$ cat src/rtl/slice_height_sequencer.sv
// -----------------------------------------------------------------------------
// slice_height_sequencer
//
// Frame-level slice-height sequencer. On start it walks every screen column
// 0..NUM_COLS-1. For each column it fetches wall-intersection distances from
// the raycast engines (req/ack), picks the nearer hit, applies fisheye
// correction (d * cos_beta), divides PROJ_CONST by the corrected distance with
// a one-bit-per-cycle restoring divider, clamps the result and hands one slice
// per column to the renderer over a valid/ready stream.
//
// Ports
//   clock, reset      : rising-edge clock, asynchronous active-high reset
//   start             : begin a frame (only honoured while idle)
//   abort             : synchronous return to idle from any active state
//   busy              : high in every state except idle
//   frame_done        : one-cycle pulse after the last column is accepted
//   ray_req/ray_col   : intersection request for a column
//   ray_ack           : engine result valid; ray_hit_*, dist_*, cos_beta are
//                       captured on the cycle ray_ack=1 while ray_req=1
//   slice_valid/ready : slice stream handshake to the column renderer
//   slice_col         : column of the emitted slice
//   slice_height      : clamped projected wall height
// -----------------------------------------------------------------------------
module slice_height_sequencer #(
  parameter int NUM_COLS   = 160,
  parameter int COL_W      = 8,
  parameter int DIST_W     = 13,
  parameter int FRAC_W     = 9,
  parameter int HEIGHT_W   = 7,
  parameter int PROJ_CONST = 8896,
  parameter int MAX_HEIGHT = 120
) (
  input  logic                clock,
  input  logic                reset,
  input  logic                start,
  input  logic                abort,
  output logic                busy,
  output logic                frame_done,
  output logic                ray_req,
  output logic [COL_W-1:0]    ray_col,
  input  logic                ray_ack,
  input  logic                ray_hit_h,
  input  logic                ray_hit_v,
  input  logic [DIST_W-1:0]   dist_h,
  input  logic [DIST_W-1:0]   dist_v,
  input  logic [FRAC_W:0]     cos_beta,
  output logic                slice_valid,
  input  logic                slice_ready,
  output logic [COL_W-1:0]    slice_col,
  output logic [HEIGHT_W-1:0] slice_height
);

  // Quotient width: enough bits to hold PROJ_CONST itself (divisor of 1).
  localparam int PW    = $clog2(PROJ_CONST + 1);
  // Corrected distance can reach ~2*d since cos_beta is Q1.FRAC_W.
  localparam int CW    = DIST_W + 1;
  localparam int PRODW = DIST_W + FRAC_W + 1;
  localparam int CNTW  = (PW > 1) ? $clog2(PW) : 1;

  typedef enum logic [2:0] {
    S_IDLE,
    S_REQ,
    S_SELECT,
    S_CORRECT,
    S_DIVIDE,
    S_OUTPUT,
    S_DONE
  } state_t;

  state_t              state_q, state_d;
  logic [COL_W-1:0]    col_q, col_d;
  logic                hit_h_q, hit_h_d;
  logic                hit_v_q, hit_v_d;
  logic [DIST_W-1:0]   dist_h_q, dist_h_d;
  logic [DIST_W-1:0]   dist_v_q, dist_v_d;
  logic [DIST_W-1:0]   dsel_q, dsel_d;
  logic [FRAC_W:0]     cos_q, cos_d;
  logic [CW-1:0]       corr_q, corr_d;
  logic [CW-1:0]       rem_q, rem_d;
  logic [PW-1:0]       quo_q, quo_d;
  logic [CNTW-1:0]     cnt_q, cnt_d;
  logic [HEIGHT_W-1:0] height_q, height_d;

  logic [PRODW-1:0]    prod;
  logic [CW:0]         trial;
  logic                qbit;

  // Truncating fisheye correction; a zero result becomes 1 so the divider
  // never sees a zero divisor.
  function automatic logic [CW-1:0] fisheye_corr(input logic [PRODW-1:0] p);
    logic [CW-1:0] c;
    c = CW'(p >> FRAC_W);
    if (c == '0) c = CW'(1);
    return c;
  endfunction

  // Saturate the quotient to the tallest drawable slice.
  function automatic logic [HEIGHT_W-1:0] sat_height(input logic [PW-1:0] q);
    if (32'(q) > 32'(MAX_HEIGHT)) return HEIGHT_W'(MAX_HEIGHT);
    return HEIGHT_W'(q);
  endfunction

  always_ff @(posedge clock or posedge reset) begin
    if (reset) begin
      state_q  <= S_IDLE;
      col_q    <= '0;
      hit_h_q  <= 1'b0;
      hit_v_q  <= 1'b0;
      dist_h_q <= '0;
      dist_v_q <= '0;
      dsel_q   <= '0;
      cos_q    <= '0;
      corr_q   <= '0;
      rem_q    <= '0;
      quo_q    <= '0;
      cnt_q    <= '0;
      height_q <= '0;
    end else begin
      state_q  <= state_d;
      col_q    <= col_d;
      hit_h_q  <= hit_h_d;
      hit_v_q  <= hit_v_d;
      dist_h_q <= dist_h_d;
      dist_v_q <= dist_v_d;
      dsel_q   <= dsel_d;
      cos_q    <= cos_d;
      corr_q   <= corr_d;
      rem_q    <= rem_d;
      quo_q    <= quo_d;
      cnt_q    <= cnt_d;
      height_q <= height_d;
    end
  end

  always_comb begin
    state_d  = state_q;
    col_d    = col_q;
    hit_h_d  = hit_h_q;
    hit_v_d  = hit_v_q;
    dist_h_d = dist_h_q;
    dist_v_d = dist_v_q;
    dsel_d   = dsel_q;
    cos_d    = cos_q;
    corr_d   = corr_q;
    rem_d    = rem_q;
    quo_d    = quo_q;
    cnt_d    = cnt_q;
    height_d = height_q;

    busy        = (state_q != S_IDLE);
    ray_req     = (state_q == S_REQ);
    slice_valid = (state_q == S_OUTPUT);
    frame_done  = (state_q == S_DONE);

    prod  = PRODW'(dsel_q) * PRODW'(cos_q);
    // Restoring step: shift the next dividend bit into the partial remainder.
    trial = {rem_q, quo_q[PW-1]};
    qbit  = (trial >= {1'b0, corr_q});

    case (state_q)
      S_IDLE: begin
        if (start) begin
          state_d = S_REQ;
          col_d   = '0;
        end
      end
      S_REQ: begin
        if (ray_ack) begin
          hit_h_d  = ray_hit_h;
          hit_v_d  = ray_hit_v;
          dist_h_d = dist_h;
          dist_v_d = dist_v;
          cos_d    = cos_beta;
          state_d  = S_SELECT;
        end
      end
      S_SELECT: begin
        if (!hit_h_q && !hit_v_q) begin
          height_d = '0;
          state_d  = S_OUTPUT;
        end else begin
          // On equal distances the horizontal hit wins.
          if (hit_h_q && hit_v_q)
            dsel_d = (dist_v_q < dist_h_q) ? dist_v_q : dist_h_q;
          else if (hit_h_q)
            dsel_d = dist_h_q;
          else
            dsel_d = dist_v_q;
          state_d = S_CORRECT;
        end
      end
      S_CORRECT: begin
        corr_d  = fisheye_corr(prod);
        rem_d   = '0;
        quo_d   = PW'(PROJ_CONST);
        cnt_d   = '0;
        state_d = S_DIVIDE;
      end
      S_DIVIDE: begin
        // quo_q shifts dividend bits out the top and quotient bits in the bottom.
        rem_d = qbit ? CW'(trial - {1'b0, corr_q}) : CW'(trial);
        quo_d = {quo_q[PW-2:0], qbit};
        cnt_d = cnt_q + CNTW'(1);
        if (cnt_q == CNTW'(PW - 1)) begin
          height_d = sat_height({quo_q[PW-2:0], qbit});
          state_d  = S_OUTPUT;
        end
      end
      S_OUTPUT: begin
        if (slice_ready) begin
          if (col_q == COL_W'(NUM_COLS - 1)) begin
            state_d = S_DONE;
          end else begin
            col_d   = col_q + COL_W'(1);
            state_d = S_REQ;
          end
        end
      end
      S_DONE: begin
        state_d = S_IDLE;
      end
      default: begin
        state_d = S_IDLE;
      end
    endcase

    // Abort overrides every transition, including a coincident ack or handshake.
    if (abort && (state_q != S_IDLE)) state_d = S_IDLE;
  end

  assign ray_col      = col_q;
  assign slice_col    = col_q;
  assign slice_height = height_q;

endmodule

$ cat config.mk
export PLATFORM = ihp-sg13g2
export DESIGN_NAME = slice_height_sequencer
export DESIGN_NICKNAME = d
export VERILOG_FILES = /design/src/rtl/slice_height_sequencer.sv
export SDC_FILE = /design/constraint.sdc
export NUM_CORES = 1
export LEC_CHECK = 0
export BUFFER_PORTS_ARGS = -buffer_cell sg13g2_buf_4
export CELL_PAD_IN_SITES_DETAIL_PLACEMENT = 0
export CELL_PAD_IN_SITES_GLOBAL_PLACEMENT = 1
export CORE_MARGIN = 20
export CORE_UTILIZATION = 25
export DETAILED_ROUTE_END_ITERATION = 10
export PLACE_DENSITY = 0.49
export SLEW_MARGIN = 20
export SYNTH_ARGS = -nofsm -noshare
export SYNTH_HDL_FRONTEND = slang
export SYNTH_SLANG_ARGS = --single-unit
$ cat constraint.sdc
create_clock -name clock -period 6.5 [get_ports clock]
set_clock_uncertainty 0.05 [all_clocks]
set_input_delay 0.65 -clock clock [delete_from_list [all_inputs] [get_ports clock]]
set_output_delay 0.65 -clock clock [all_outputs]
set_load 0.02 [all_outputs]
Word-level counts from Yosys, hierarchy flattened
Index checks and enable logic that the tools add are counted.
{"block": "totals", "elab_cells": 82, "out_inout_bits": 27, "regBits": 115, "in_bits": 44}
{"block": "op_classes", "multipliers": 1, "addsub": 3, "reduce_logical": 16, "n_bitwise": 1, "eq_ne": 17, "order_cmp": 3, "muxes": 28}
{"op": "$pmux 14 s2", "n": 2}
{"op": "$mux 13", "n": 3}
{"op": "$mux 14", "n": 2}
{"op": "$mux 7", "n": 4}
{"op": "$mux 8", "n": 3}
{"op": "$mul 13x10->23", "n": 1}
{"op": "$mux 3", "n": 7}
{"op": "$pmux 3 s6", "n": 1}
{"op": "$pmux 8 s2", "n": 1}
{"op": "$ge 15x14->1", "n": 1}
{"op": "$gt 14x7->1 const B", "n": 1}
{"op": "$logic_not 14->1", "n": 1}
{"op": "$pmux 7 s2", "n": 1}
{"op": "$sub 14x14->14", "n": 1}
{"op": "$lt 13x13->1", "n": 1}
{"op": "$eq 3x3->1 const B", "n": 3}
{"op": "$add 8x1->8 const B", "n": 1}
{"op": "$eq 8x8->1 const B", "n": 1}
{"op": "$ne 2x2->1 const B", "n": 4}
{"op": "$pmux 4 s2", "n": 1}
{"op": "$reduce_and 4->1", "n": 2}
{"op": "$eq 3x2->1 const B", "n": 2}
{"op": "$ne 3x1->1 const B", "n": 2}
{"op": "$ne 3x3->1 const B", "n": 2}
{"op": "other kinds (13)", "n": 21}

Longest topological paths before layout
Gate-level depths: netlist (run 1).
{"block": "logic_depth", "depth_word": 8, "ltp_mapped": 26, "ltp_nobuf": 18}

Least setup slack after synthesis (run 1)
OpenSTA, ideal clock, no wires.
{"block": "synth_timing", "kind": "reg-to-reg", "from": "register cos_q[5]", "to": "register corr_q[13]", "setup_time_ps": 117, "period_less_slack_ps": 3090, "required_ps": 6333, "stages_incl_launch_ff": 24, "setup_slack_ps": 3410, "arrival_time_ps": 2922, "cell_sequence": "dfrbpq_1 buf_8 buf_16 nand4_1 o21ai_1 buf_4 xnor2_1 xnor2_1 xnor2_1 xnor2_1 mux2_1 nor4_2 buf_8 a221oi_1 nor4_2 nand4_1 o21ai_1 buf_2 a21o_2 a21oi_2 o21ai_1 nand3_1 a221oi_1 a21o_1"}
{"block": "synth_via", "elab_chain_len": 3}
{"item": "start: declaration", "line_no": "77", "rtl": "logic [FRAC_W:0] cos_q, cos_d;"}
{"item": "start signal: assignment", "line_no": "126", "rtl": "cos_q <= cos_d;"}
{"item": "$mul 13x10->23 *", "line_no": "155", "rtl": "prod = PRODW'(dsel_q) * PRODW'(cos_q);"}
{"item": "$logic_not 14->1", "line_no": "93", "rtl": "if (c == '0) c = CW'(1);"}
{"item": "$mux 14 *", "line_no": "93"}
{"item": "end signal: assignment", "line_no": "127", "rtl": "corr_q <= corr_d;"}
{"item": "end: declaration", "line_no": "78", "rtl": "logic [CW-1:0] corr_q, corr_d;"}
Every way passes the cells marked *; elsewhere a longest branch is shown, timed or not.
A chain may end at the register's enable or synchronous reset.

Worst setup path after layout (run 1)
{"block": "layout_timing", "from": "register dsel_q[1]", "to": "register corr_q[13]"}
{"block": "layout_via", "elab_chain_len": 3}
{"item": "start: declaration", "line_no": "76", "rtl": "logic [DIST_W-1:0] dsel_q, dsel_d;"}
{"item": "start signal: assignment", "line_no": "125", "rtl": "dsel_q <= dsel_d;"}
{"item": "$mul 13x10->23 *", "line_no": "155"}
{"item": "$logic_not 14->1", "line_no": "93"}
{"item": "$mux 14 *", "line_no": "93"}
Marks and branches as above.

==> impl_metrics.env, run 1 <==
export IMPL_tightestPinTransition_ns=0.730
export IMPL_drv_fanout=1
export IMPL_post_route_drc_count=0
export IMPL_tap_cells=0
export IMPL_cts_setup_buffers=0
export IMPL_post_cts_resized=0
export IMPL_violations="fanout limit"
export IMPL_drive_gt1_frac=0.0805
export IMPL_cp_top_family="compound AO/OA/AOI/OAI gates"
export IMPL_slowest_delay_ns=0.31
export IMPL_crit_path_end_kind="flip-flop"
export IMPL_finalSetupViolCount=0
export IMPL_finalCritPeriodShare=0.639
export IMPL_grt_pass1_vias=11686
export IMPL_core_um2=88300
export IMPL_status="finished with violations"
export IMPL_crit_type="reg -> reg"
export IMPL_fin_nets=1822
export IMPL_cts_tree="done"
export IMPL_first_pass_iters=6
export IMPL_first_iter_violations=407
export IMPL_ctsRootBufferMaster="buf_16"
export IMPL_grt_max_degree=17
export IMPL_hold_violations=0
export IMPL_grt_pass1_wl_mm=74.0
export IMPL_ys_warn_count=1
export IMPL_critical_path_cell_chain="buf_1 > buf_1 > a22oi_1 > o21ai_1 > xnor2_1 > xnor2_1 > xnor2_1 > xnor2_1 > mux2_1 > nor4_2 > buf_1 > nor4_1 > nor4_2 > nand4_1 > o21ai_1 > a21o_2 > a21oi_2 > o21ai_1 > nand3_1 > a221oi_1 > a21o_1"
export IMPL_globalRouteOverflowTotal=0
export IMPL_clk_pin_slew_ns=0.02
export IMPL_cp_arrival_ns=4.28
export IMPL_start_kind="flip-flop"
export IMPL_antenna_found_initial=0
export IMPL_hp_start="slice_height[1]"
export IMPL_required_ns=6.63
export IMPL_max_clock_freq_ghz=0.241
export IMPL_min_path_type="reg -> reg"
export IMPL_reg2reg_depth=21
export IMPL_maxSlewHeadroom=0.709
export IMPL_r2r_start="dsel_q[1]"
export IMPL_synthTopCellsByArea="dfrbpq_1 25%, xnor2_1 11%, nand2_1 8.0%"
export IMPL_r2r_slack_ns=2.35
export IMPL_num_io_pins=71
export IMPL_die_x_um=340
export IMPL_dr_wl_metal4_um=223
export IMPL_track_usage=0.0525
export IMPL_postSynthNetCount=1780
export IMPL_synth_cell_type_count=36
export IMPL_cts_sinks=115
export IMPL_wl_metal2_mm=24.0
export IMPL_ant_nets=0
export IMPL_yosys_area_top_type_share=0.251
export IMPL_syn_area_um2=22500
export IMPL_avgSynthCellArea_um2=12.9
export IMPL_die_area_um2=115000
export IMPL_routed_wl_mm=46.7
export IMPL_wl_per_cell_um=26.1
export IMPL_ctsHtreeMaxLevel=5
export IMPL_vias=11186
export IMPL_die_h_um=340
export IMPL_place_congestion=0.502
export IMPL_clk_latency_ns=0.30
export IMPL_max_cap_violations=0
export IMPL_cp_slowest_cell="o21ai_1"
export IMPL_critPathMaxFanout=8
export IMPL_initial_core_util=0.255
export IMPL_period_needed_ns=4.15
export IMPL_yosysSeqAreaShare=0.251
export IMPL_reg2reg_to="corr_q[13]"
export IMPL_finalMaxSlewViolations=0
export IMPL_synth_flop_cell="dfrbpq_1"
export IMPL_num_rows=78
export IMPL_synthCells=1736
export IMPL_viasPerCell=6.25
export IMPL_area_growth_pct=8.28
export IMPL_clk_path_buf_depth=3
export IMPL_setup_tns_ns=0
export IMPL_min_to="slice_height[1]"
export IMPL_fill_cells=6109
export IMPL_rsz0062_at_grt="false"
export IMPL_numCtsBuffers=49
export IMPL_hold_buffers=0
export IMPL_critPathBufInv=3
export IMPL_metal3_length_mm=22.4
export IMPL_ys_ff_latch=115
export IMPL_diodes=0
export IMPL_synth_top_area_cell="dfrbpq_1"
export IMPL_hold_depth=2
export IMPL_port_buffers=70
export IMPL_crit_top_cell="xnor2_1"
export IMPL_dpl_hpwl_mm=38.4
==> layout by cell type (no fill, tap or decap), drive strengths merged, types with 56 or more instances in the layout <==
cell | netlist | layout
nand2 | 258 | 258
buf | 199 | 239
o21ai | 182 | 182
xnor2 | 165 | 165
dfrbpq | 115 | 115
nor2 | 108 | 108
inv | 73 | 86
a21oi | 83 | 83
a22oi | 61 | 61
mux2 | 57 | 57
and2 | 56 | 56
==> sequential cells by signal, summed over array words and instances (netlist names), 7 cells and up <==
signal / cells
corr_q: 14
quo_q: 14
rem_q: 14
dist_h_q: 13
dist_v_q: 13
dsel_q: 13
cos_q: 10
ray_col: 8
slice_height: 7
==> area by class of cell <==
class,count,area [µm²],area share
timing repair buffer,190,1890,0.0775
clock buffer,49,2220,0.0913
multi-input combinational,1349,14100,0.580
sequential,115,5630,0.231
clock inverter,13,70.8,0.00291
inverter,73,397,0.0163
==> through the flow <==
stage / utilization / instances / hold slack (ns) / setup WS (ns) / area (µm²)
after floorplan: - / 1736 / 0.212 / 3.41 / 22500
after global routing: 0.276 / 1789 / 0.254 / 1.88 / 24300
after CTS: 0.276 / 1789 / 0.236 / 2.38 / 24300
final: 0.276 / 1789 / 0.232 / 2.35 / 24300
after detailed placement: 0.250 / 1727 / 0.231 / 2.35 / 22000
after global placement: 0.250 / 1727 / 0.226 / 2.42 / 22000
==> per-layer routing <==
metal   share of wire  GRT usage  up-vias
Metal1              -          -     6024
Metal2           0.51      0.118     5088
Metal3           0.48     0.0939       74
Metal4         0.0048          0        0
Metal5              0          0        -
==> how the worst max path moves through the flow <==
stage | to | slack (ns) | start | cells past startpoint
after detailed placement | corr_q[13] | 2.35 | dsel_q[1] | 21
after global routing | corr_q[13] | 1.88 | dsel_q[1] | 21
after floorplan | corr_q[13] | 3.41 | cos_q[5] | 23
after global placement | corr_q[13] | 2.42 | dsel_q[1] | 21
after CTS | corr_q[13] | 2.38 | dsel_q[1] | 21
final | corr_q[13] | 2.35 | dsel_q[1] | 21
==> cells by family (layout without fill, tap and decap cells) <==
logic type             count (synthesis)  in the layout  synth area share
multiplexers                          57             57            0.0460
flip-flops                           115            115             0.251
AO/OA/AOI/OAI                        382            382             0.172
buffers and inverters                272            325             0.121
XOR/XNOR                             218            218             0.141
AND/OR/NAND/NOR                      692            692             0.270
==> synthesized netlist by cell type, drive strengths merged, types with 36 or more instances <==
master	instances
a21oi	83
a22oi	61
and2	56
buf	199
dfrbpq	115
inv	73
mux2	57
nand2	258
nand3	36
nor2	108
nor3	37
nor4	36
o21ai	182
xnor2	165
xor2	53
==> worst register-to-register path, stage by stage (launching register included) <==
cell,delay (ns)
dfrbpq_1,0.22
buf_1,0.16
buf_1,0.17
a22oi_1,0.09
o21ai_1,0.31
xnor2_1,0.18
xnor2_1,0.19
xnor2_1,0.24
xnor2_1,0.23
mux2_1,0.21
nor4_2,0.22
buf_1,0.21
nor4_1,0.11
nor4_2,0.19
nand4_1,0.18
o21ai_1,0.28
a21o_2,0.20
a21oi_2,0.08
o21ai_1,0.15
nand3_1,0.11
a221oi_1,0.17
a21o_1,0.10
Power of run 1 is left out: the tool's default activity adds up to more than one toggle a clock period on the data nets, which glitch-free logic cannot reach.
==> inputs of run 2 (changes only) <==
--- a/config.mk
+++ b/config.mk
@@ -11,7 +11,7 @@
 export CORE_MARGIN = 20
 export CORE_UTILIZATION = 25
 export DETAILED_ROUTE_END_ITERATION = 10
-export PLACE_DENSITY = 0.49
+export PLACE_DENSITY = 0.51
 export SLEW_MARGIN = 20
 export SYNTH_ARGS = -nofsm -noshare
 export SYNTH_HDL_FRONTEND = slang
==> constraint.sdc (replaced) <==
create_clock -name clock -period 3.4 [get_ports clock]
set_clock_uncertainty 0.05 [all_clocks]
set_input_delay 0.34 -clock clock [delete_from_list [all_inputs] [get_ports clock]]
set_output_delay 0.34 -clock clock [all_outputs]
set_load 0.02 [all_outputs]
==> impl_metrics.env, run 2 (same netlist as run 1, synthesis figures left out) <==
export IMPL_area_growth_pct=21.4
export IMPL_max_clock_freq_ghz=0.298
export IMPL_final_common_cell="buf_1"
export IMPL_fill_cells=6069
export IMPL_maxSlewHeadroom=0.670
export IMPL_initial_core_util=0.255
export IMPL_register_area_um2=5660
export IMPL_ant_nets=0
export IMPL_antenna_found_initial=0
export IMPL_viasPerCell=5.86
export IMPL_post_route_drc_count=0
export IMPL_die_x_um=340
export IMPL_violations="fanout limit"
export IMPL_globalRouteOverflowTotal=0
export IMPL_finalSetupViolCount=0
export IMPL_hold_violations=0
export IMPL_status="finished with violations"
export IMPL_dpl_hpwl_mm=40.0
export IMPL_tightestPinTransition_ns=0.828
export IMPL_num_io_pins=71
export IMPL_max_cap_violations=0
export IMPL_start_kind="flip-flop"
export IMPL_die_h_um=340
export IMPL_wl_metal2_mm=25.8
export IMPL_reg_top3="corr_q: 14 flops, quo_q: 14 flops, rem_q: 14 flops"
export IMPL_clk_path_buf_depth=3
export IMPL_hp_start="abort"
export IMPL_core_um2=88300
export IMPL_holdWs_ns=0.143
export IMPL_r2r_start="cos_q[5]"
export IMPL_routed_wl_mm=49.0
export IMPL_hold_buffers=0
export IMPL_tap_cells=0
export IMPL_dr_wl_metal4_um=917
export IMPL_first_pass_iters=4
export IMPL_clk_pin_slew_ns=0.02
export IMPL_drv_fanout=1
export IMPL_diodes=0
export IMPL_wl_per_cell_um=23.4
export IMPL_first_iter_violations=443
export IMPL_multi_input_area_um2=14300
export IMPL_grt_max_degree=17
export IMPL_numCtsBuffers=49
export IMPL_num_rows=78
export IMPL_finalCritPeriodShare=0.987
export IMPL_grt_pass1_wl_mm=76.3
export IMPL_metal3_length_mm=22.4
export IMPL_required_ns=3.51
export IMPL_critPathMaxFanout=7
export IMPL_fin_nets=2125
export IMPL_clk_latency_ns=0.30
export IMPL_die_area_um2=115000
export IMPL_port_buffers=70
export IMPL_cts_tree="done"
export IMPL_finalMaxSlewViolations=0
export IMPL_grt_pass1_vias=12462
export IMPL_crit_type="reg -> reg"
export IMPL_vias=12266
export IMPL_track_usage=0.0541
export IMPL_final_cell_mix="327 x buf_1, 240 x nand2_1, 182 x o21ai_1"
export IMPL_rsz0062_at_grt="true"
export IMPL_crit_path_end_kind="flip-flop"
export IMPL_startpoint="cos_q[5]"
export IMPL_drive_gt1_frac=0.139
export IMPL_period_needed_ns=3.36
export IMPL_cts_sinks=115
export IMPL_min_path_type="in -> reg"
export IMPL_ctsHtreeMaxLevel=5
export IMPL_r2r_slack_ns=0.04
export IMPL_place_congestion=0.496
export IMPL_cp_arrival_ns=3.46
export IMPL_ctsRootBufferMaster="buf_16"
## run 2: changes by cell type in the layout (fill, tap and decap cells not counted), moves of 16 or more
| cell | delta |
|---|---|
| buf_8 | +16 |
| buf_4 | +18 |
| buf_1 | +207 |
| dfrbpq_1 | -16 |
| buf_2 | +62 |
| dfrbpq_2 | +16 |
## run 2: metal layers
metal,GRT usage,part of all wire,up-vias
Metal3,0.0932,0.46,161
Metal2,0.126,0.53,5472
Metal4,0.000146,0.019,0
Metal1,-,-,6633
Metal5,0,0,-
## run 2: per-stage QoR
stage               utilization  setup TNS [ns]  cell area (µm²)  setup slack [ns]  instances
floorplan                     -               0            22500             0.310       1736
global placement          0.271           -1.09            23900            -0.267       1954
detailed placement        0.271           -1.48            23900            -0.306       1955
CTS                       0.300               0            26500           0.00471       2041
global route              0.309           -1.07            27300            -0.279       2092
finish                    0.309               0            27300            0.0449       2092
## run 2: layout make-up
type / count / area share
Clock buffer: 49 / 0.0815
Clock inverter: 13 / 0.00259
Inverter: 73 / 0.0146
Multi-Input combinational cell: 1349 / 0.526
Sequential cell: 115 / 0.208
Timing Repair Buffer: 493 / 0.168
## run 2: final timing paths
path,endpoint,cells after the start
worst max-delay path,corr_q[0],26
worst min-delay path,state_q[2],2
worst max register to register,corr_q[0],26
worst min register to register,rem_q[11],2
max in group asynchronous,dsel_q[7],5
min in group asynchronous,quo_q[5],2
## run 2: what timing repair did
action / in CTS / in global routing
setup buffers: 24 / 52
endpoints found under the setup margin: 11 / 11
resized for setup: 21 / 83
pin swaps: 23 / 90
cloned: 0 / 0
## run 2: worst max-delay path, cell delays in order (launching register included)
cell      delay (ns)
dfrbpq_2        0.23
buf_8           0.10
nand2_1         0.06
xor2_1          0.18
xnor2_1         0.13
buf_2           0.12
nor3_2          0.06
or2_1           0.12
nor4_2          0.24
a221oi_1        0.16
nor4_2          0.15
buf_2           0.13
buf_8           0.08
buf_1           0.07
o21ai_1         0.06
nand3_1         0.05
buf_4           0.10
nand4_1         0.14
o21ai_1         0.12
buf_2           0.11
buf_2           0.08
and2_1          0.10
xnor2_1         0.10
mux2_1          0.12
a22oi_1         0.06
or4_1           0.21
o21ai_1         0.08
Power of run 2 is left out for the same reason.
